<file path="config.mk">
export PLATFORM = ihp-sg13g2
export DESIGN_NAME = score_session_ctrl
export DESIGN_NICKNAME = d
export VERILOG_FILES = /design/src/rtl/score_session_ctrl.sv
export SDC_FILE = /design/constraint.sdc
export NUM_CORES = 1
export LEC_CHECK = 0
export BUFFER_PORTS_ARGS = -buffer_cell sg13g2_buf_4
export CAP_MARGIN = 20
export CELL_PAD_IN_SITES_DETAIL_PLACEMENT = 0
export CELL_PAD_IN_SITES_GLOBAL_PLACEMENT = 1
export CORE_ASPECT_RATIO = 0.7
export CORE_UTILIZATION = 39
export CTS_CLUSTER_SIZE = 7
export DETAILED_ROUTE_END_ITERATION = 8
export PLACE_DENSITY_LB_ADDON = 0.1
export SYNTH_ARGS = -nofsm -noshare
export SYNTH_HDL_FRONTEND = slang
export SYNTH_SLANG_ARGS = --single-unit
</file>
<file path="constraint.sdc">
create_clock -name clk -period 1.4 [get_ports clk]
set_input_delay 0.28 -clock clk [delete_from_list [all_inputs] [get_ports clk]]
set_output_delay 0.28 -clock clk [all_outputs]
set_load 0.02 [all_outputs]
</file>
<file path="src/rtl/score_session_ctrl.sv">
// rtl/score_session_ctrl.sv - game session sequencer: countdown, play, game-over hold, high score.
module score_session_ctrl #(
  parameter int unsigned COUNTDOWN_TICKS = 180,
  parameter int unsigned OVER_HOLD_TICKS = 120
) (
  input  logic        clk,
  input  logic        rst,
  input  logic        start_req,
  input  logic        hit,
  input  logic        abort,
  input  logic        game_tick,
  input  logic [15:0] score,
  output logic        score_clr,
  output logic        game_start,
  output logic        game_over,
  output logic [1:0]  state,
  output logic [7:0]  countdown,
  output logic [15:0] high_score,
  output logic        new_high
);

  typedef enum logic [1:0] {
    S_IDLE  = 2'b00,
    S_READY = 2'b01,
    S_PLAY  = 2'b10,
    S_OVER  = 2'b11
  } state_t;

  localparam logic [7:0] CD_LOAD = 8'(COUNTDOWN_TICKS);
  localparam logic [7:0] OH_LOAD = 8'(OVER_HOLD_TICKS);

  state_t     st;
  logic [1:0] over_age;   // completed cycles in OVER, saturating at 3
  logic       exit_pend;  // hold expired before the score was sampled
  logic       sample_edge;

  assign state       = st;
  assign sample_edge = (st == S_OVER) && (over_age == 2'd2);

  always_ff @(posedge clk) begin
    if (rst) begin
      st         <= S_IDLE;
      countdown  <= 8'd0;
      high_score <= 16'h0000;
      new_high   <= 1'b0;
      score_clr  <= 1'b0;
      game_start <= 1'b0;
      game_over  <= 1'b0;
      over_age   <= 2'd0;
      exit_pend  <= 1'b0;
    end else begin
      score_clr  <= 1'b0;
      game_start <= 1'b0;
      game_over  <= 1'b0;
      case (st)
        S_IDLE: begin
          if (start_req) begin
            st        <= S_READY;
            countdown <= CD_LOAD;
            score_clr <= 1'b1;
            new_high  <= 1'b0;
          end
        end
        S_READY: begin
          if (abort) begin
            st        <= S_IDLE;
            countdown <= 8'd0;
          end else if (game_tick) begin
            if (countdown == 8'd1) begin
              st         <= S_PLAY;
              countdown  <= 8'd0;
              game_start <= 1'b1;
            end else begin
              countdown <= countdown - 8'd1;
            end
          end
        end
        S_PLAY: begin
          if (abort) begin
            st        <= S_IDLE;
            game_over <= 1'b1;
          end else if (hit) begin
            st        <= S_OVER;
            countdown <= OH_LOAD;
            game_over <= 1'b1;
            over_age  <= 2'd0;
            exit_pend <= 1'b0;
          end
        end
        S_OVER: begin
          if (over_age != 2'd3) over_age <= over_age + 2'd1;
          // Score counter has settled by the end of the third OVER cycle
          if (sample_edge && (score > high_score)) begin
            high_score <= score;
            new_high   <= 1'b1;
          end
          if (abort) begin
            st        <= S_IDLE;
            countdown <= 8'd0;
          end else if (exit_pend && sample_edge) begin
            st <= S_IDLE;
          end else if (game_tick && (countdown != 8'd0)) begin
            if (countdown == 8'd1) begin
              countdown <= 8'd0;
              if (over_age >= 2'd2) st <= S_IDLE;
              else exit_pend <= 1'b1;
            end else begin
              countdown <= countdown - 8'd1;
            end
          end
        end
        default: st <= S_IDLE;
      endcase
    end
  end

endmodule

</file>
==> run metrics, run 1 <==
status=completed; CP endpoint kind=flop; Syn Area/Cell=approximately 15 sq um; Crit path buffers/inverters=0; final core occ=55.7%; unrepaired setup endpoints after global routing=no; die height=~120 um; Final Setup Violations=0; layout cell share with drive strength beyond 1=about a fifth; initial antenna violation count=0; clock root buffer=buf_4; vias in the first global route=2,203; final worst path period need=1300 ps; Design Area, Final=about 0.0053 sq mm; switching share of power=between 20% and 30%; Worst slew margin=around 91%; final wirelength=around 8000 um; GRT Metal2 Usage=12.6%; sequential area share after synthesis=between 40% and 50%; PwrDens=just over 400 mW/mm^2; clk sink count=33; HPWL Detailed=~6500 um; Slew @ Worst Pin=approximately 240 ps; max incr delay on CP=about 240 ps; Metal3 usage=between 10% and 20%; CP max FO=4; Fmax achieved=approximately 770 MHz; post-synthesis xor/xnor area fraction=4.02%; IO Port Bufs=51; # DRC=0; proportion of synthesized area in mux cells=between 7 and 8%; DR iter-0 viols=66; CTS tree=built; Most common cell on crit path=nor3_1; WS Path Type=reg -> reg; Multi-input gate area=around 0.0022 sq mm; Layout Skew=9.29 ps; Chip Width=~160 um; delay-heaviest family, CP=simple AND/OR/NAND/NOR gates; via count=2,029; Finished Layout Cells=approximately 390; starting density of the core=around two fifths; largest family of logic cells by synthesized area=simple AND/OR/NAND/NOR gates; maximum capacitance violations=0; Placed Area=about 0.0051 sq mm; TritonCTS Buffers=9; post-synthesis cell count=between 200 and 300; clock slew at reported path FFs=~50 ps; P_int=1.72 mW; Layout area overhead=33.5%; Final #Nets=between 400 and 500; Post-CTS Hold Buffers=0; Psw=~0.44 mW; I/O pin count=between 50 and 60; simple logic cell fraction of the synthesized area=between 30% and 40%; hold crit path type=in -> reg; synthesized cell area=between 0.003 and 0.004 sq mm; fill count=560; Distinct cells, synth=32; Critical Path RT=1510 ps; Fin. Hold Viols=0; core area=around 0.0095 sq mm; Leakage=slightly below 300 nW; Yosys warnings=1; Sequential Area=0.00162 sq mm; CP max stage cell=or4_1; DP Cell Count=368; total grt overflow=0; Max Slew Vio Count=0; busiest grt layer=Metal2; All-Layer GR Usage=~6%; Power Total=2.17 mW; antenna-violating nets left=0; drt wl/cell=around 21 um; wire length of the first global-routing pass=around 13,000 um; sequential share of power=roughly 61%; compound-cell area share of the yosys netlist=between 10% and 20%; VDD IR max=approximately 4.8 mV; Startpoint Class=flop; max-fanout violation count=0; vias per cell=around 5.3; setup TNS=0 ps; num rows=21; Die ar.=around 0.019 sq mm; Synth Register Bits=33; largest net degree at the start of global routing=9; # diodes=0; tap cells=0; final worst-path cycle share=approximately 93%; 1st-pass router iterations=4; GRT Metal4 Usage=0%; Placer Congestion=between 0.4 and 0.5; Clk pwr share=between 20% and 30%; maximum root-to-sink buffer count=2; Critical Path, Cell by Cell=or4_1 -> nor3_1 -> nand3_1 -> o21ai_1 -> a21oi_1 -> nor3_1 -> nor4_1; Critical Path AT=1410 ps; Clock Latency Late Sink=roughly 230 ps; CTS HTree Levels=3; Logic pwr share=between 10% and 20%
-- state kept, by name, summed over array words and instances (netlist names) --
name	flops
countdown	8
exit_pend	1
game_over	1
game_start	1
high_score	16
new_high	1
over_age	2
score_clr	1
state	2
-- routing by layer --
layer	up-vias	wire length (um)
Metal4	0	4
Metal1	1119	-
Metal2	906	3780
Metal3	4	4240
Metal5	-	0
-- worst register-to-register path, stage by stage (launching register included) --
cell and delay, ps:
dfrbpq_1 230, or4_1 240, nor3_1 150, nand3_1 180
o21ai_1 70, a21oi_1 110, nor3_1 140, nor4_1 70
-- cell usage after synthesis --
cell type  number  area [sq um]
xor2_1          7           102
nand4_1         2          21.8
nor3_2          2          32.7
tiehi           1          7.26
inv_1          10          54.4
mux2_2          6           120
buf_4           1          14.5
a221oi_1        3          43.5
and2_1          2          18.1
nor4_1          5          54.4
or4_1           1          14.5
a21oi_1        22           200
nor2_1         26           189
nand2_1         9          65.3
xnor2_1         4          58.1
o21ai_1        12           109
nor3_1         13           118
or2_1           7          63.5
dfrbpq_1       33          1620
nor4_2          1          21.8
nand2b_1       19           172
nand3_1         2          18.1
buf_8           5           118
inv_2           1          7.26
a21oi_2         1          14.5
nor2b_1        37           336
nor2b_2         2          25.4
nand3b_1        5          63.5
a22oi_1         3          32.5
mux2_1         10           181
a21o_1          4          50.8
buf_1           4          29.0
-- cells in the final DEF, fill, tap and decap left out, types with 4 or more instances in the layout --
master    instances
tiehi            33
buf_1            34
nand3b_1          5
nand2b_1         18
inv_1            17
mux2_2            6
a21oi_1          22
nor2_1           26
xnor2_1           4
buf_4            60
or2_1             7
dfrbpq_1         31
o21ai_1          12
a21o_1            4
mux2_1           10
nand2_1           9
xor2_1            7
nor2b_1          36
nor3_1           13
-- layout make-up --
cell class	count	share of cell area, %
repair buffers	88	19.9
tie cells	33	4.52
clock inverters	7	0.718
clock buffers	9	2.46
flip-flops and latches	33	30.6
inverters	11	1.16
multi-input cells	205	40.6
-- power by group through the flow --
stage | Sequential, mW | Clock [mW] | Combinational (mW)
after global routing | 1.33 | 0.573 | 0.371
after floorplan | 1.36 | 0 | 0.178
final | 1.33 | 0.501 | 0.338
after CTS | 1.33 | 0.514 | 0.324
after global placement | 1.34 | 0 | 0.323
after detailed placement | 1.34 | 0 | 0.322
-- kinds of logic after synthesis --
family                 count (synthesis)
AO/OA/AOI/OAI                         45
flip-flops                            33
multiplexers                          16
XOR/XNOR                              11
AND/OR/NAND/NOR                      133
other                                  1
buffers and inverters                 21
-- through the flow --
step / hold WS (ps) / worst slack, ps
after floorplan: 300 / 59.6
after global placement: 296 / -20.8
after detailed placement: 303 / -42.0
after CTS: 217 / 73.5
after global routing: 210 / 2.63
final: 229 / 98.6
-- final timing paths --
check | depth (start not counted) | from | slack [ps] | end
hold reg to reg | 2 | new_high | 310 | new_high
hold / removal | 3 | start_req | 230 | score_clr
setup reg to reg | 7 | countdown[1] | 100 | state[0]
setup / recovery | 7 | countdown[1] | 100 | state[0]
-- timing repair --
action,CTS,global route
setup buffers,0,2
resized for setup,0,6
setup endpoints to repair,0,25
hold endpoints to repair,0,0
Power figures use the tool's default switching activity.
==> run 2, diff against run 1 <==
--- a/config.mk
+++ b/config.mk
@@ -14,6 +14,7 @@
 export CTS_CLUSTER_SIZE = 7
 export DETAILED_ROUTE_END_ITERATION = 8
 export PLACE_DENSITY_LB_ADDON = 0.1
+export SETUP_SLACK_MARGIN = 0.15
 export SYNTH_ARGS = -nofsm -noshare
 export SYNTH_HDL_FRONTEND = slang
 export SYNTH_SLANG_ARGS = --single-unit
==> run 2 against run 1 <==
  * Sequential share of layout area decreased by 0.56 points
  * Die area unchanged
  * Design area increased by 2.9%
  * Cell count increased by 1.6%
  * Hold slack got worse by 1.5 ps
  * Maximum frequency increased by 1.6%
  * Clock skew decreased by 2.7 ps
  * Critical path type unchanged
  * Largest cell class unchanged
==> run metrics, run 2 (same netlist as run 1, synthesis figures left out) <==
status=completed; wire length of the first global-routing pass=between 10,000 and 15,000 um; WS Path Type=reg -> reg; Chip Width=156 um; Critical Path AT=approximately 1400 ps; vias in the first global route=2,149; Logic pwr share=roughly 17%; unrepaired setup endpoints after global routing=yes; hold crit path type=in -> reg; hold slack=227 ps; CP max FO=8; via count=2,003; pre-CTS setup slack=-25.3 ps; CP endpoint kind=flop; Post-CTS Hold Buffers=0; Psw=0.461 mW; commonest non-fill, non-tap cells in the layout=buf_4 (61), buf_1 (35), nor2b_1 (34); Layout Skew=about 6.6 ps; Final #Nets=~410; Layout area overhead=37.4%; Finished Layout Cells=between 300 and 400; maximum capacitance violations=0; Clk pwr share=a little under a quarter; Die ar.=between 0.015 and 0.02 sq mm; 1st-pass router iterations=4; Leakage=284 nW; DR WL Metal3=4100 um; Startpoint Class=flop; final worst-path cycle share=91.5%; HPWL Detailed=~6300 um; Worst slew margin=between 90% and 100%; TritonCTS Buffers=9; top flop regs=high_score x16, countdown x8; tap cells=0; Max Slew Vio Count=0; Fmax achieved=between 700 and 800 MHz; I/O pin count=52; num rows=21; IO Port Bufs=between 50 and 60; Metal2 Wirelength=3950 um; CTS HTree Levels=3; # diodes=0; Placed Area=0.00504 sq mm; final worst slack=around 120 ps; clk sink count=33; vias per cell=slightly above 5; DP Cell Count=363; switching share of power=about a fifth; core area=0.00953 sq mm; routed wl Metal4=60 um; CTS tree=built; VDD IR max=roughly 5.9 mV; Largest Register=high_score; final worst path period need=about 1300 ps; layout cell share with drive strength beyond 1=27.8%; maximum root-to-sink buffer count=2; final wirelength=just over 8000 um; starting density of the core=approximately two fifths; Placer Congestion=between 0.4 and 0.5; All-Layer GR Usage=around 6.2%; total grt overflow=0; Fin. Hold Viols=0; Critical Path RT=approximately 1500 ps; largest net degree at the start of global routing=9; P_int=between 1.5 and 2 mW; commonest non-fill, non-tap cell in the layout=buf_4; Final Setup Violations=0; final core occ=~57%; Slew @ Worst Pin=about 200 ps; die height=approximately 120 um; max-fanout violation count=0; Clock Latency Late Sink=230 ps; Design Area, Final=approximately 0.0055 sq mm; clock slew at reported path FFs=40 ps; initial antenna violation count=0; drt wl/cell=around 21 um; clock root buffer=buf_4; # DRC=0; DR iter-0 viols=75; antenna-violating nets left=0; max FFs per register=16; sequential share of power=60.2%; PwrDens=between 400 and 500 mW/mm^2
-- run 2: final cells by class --
cell class                      instances  area, sq um
Inverter                               11         61.7
Fill cell                             556         4070
Clock buffer                            9          131
Sequential cell                        33         1640
Clock inverter                          7         38.1
Tie cell                               33          240
Multi-Input combinational cell        205         2220
Timing Repair Buffer                   94         1130
-- run 2: power groups by stage --
stage / Sequential, mW / Clock, mW / Combinational, mW
6_report: 1.33 / 0.504 / 0.376
5_1_grt: 1.33 / 0.567 / 0.412
4_1_cts: 1.33 / 0.526 / 0.327
3_5_place_dp: 1.34 / 0 / 0.320
3_3_place_gp: 1.34 / 0 / 0.319
2_1_floorplan: 1.36 / 0 / 0.178
-- run 2: worst max-delay path, cell delays in order, from the launching register on --
cell	delay [ps]
dfrbpq_1	220
xor2_1	150
nor4_2	70
buf_1	70
nand3b_1	50
nand4_1	160
a21oi_2	140
buf_8	120
mux2_2	170
-- run 2: worst paths after layout --
| kind | start | endpoint | slack (ps) | cells after the start |
|---|---|---|---|---|
| max | high_score[6] | high_score[15] | 120 | 8 |
| min | start_req | score_clr | 230 | 3 |
| max reg2reg | high_score[6] | high_score[15] | 120 | 8 |
| min reg2reg | new_high | new_high | 310 | 2 |
-- run 2: routing by layer --
layer / GRT usage (%) / vias to the layer above / share of wire, %
Metal1: - / 1137 / -
Metal2: 13.1 / 853 / 49
Metal3: 11.7 / 13 / 51
Metal4: 0 / 0 / 0.74
Metal5: 0 / - / 0
-- run 2: timing repair --
| action | in CTS | in global routing |
|---|---|---|
| setup endpoints to repair | 25 | 28 |
| pin swaps | 6 | 11 |
| gates resized for setup | 7 | 23 |
| setup buffers | 7 | 6 |
-- run 2: metrics by stage --
step / TNS [ps] / total power, mW
final: 0 / 2.21
after global routing: 0 / 2.31
after CTS: 0 / 2.18
after detailed placement: -187 / 1.66
after global placement: -82.5 / 1.66
after floorplan: 0 / 1.54
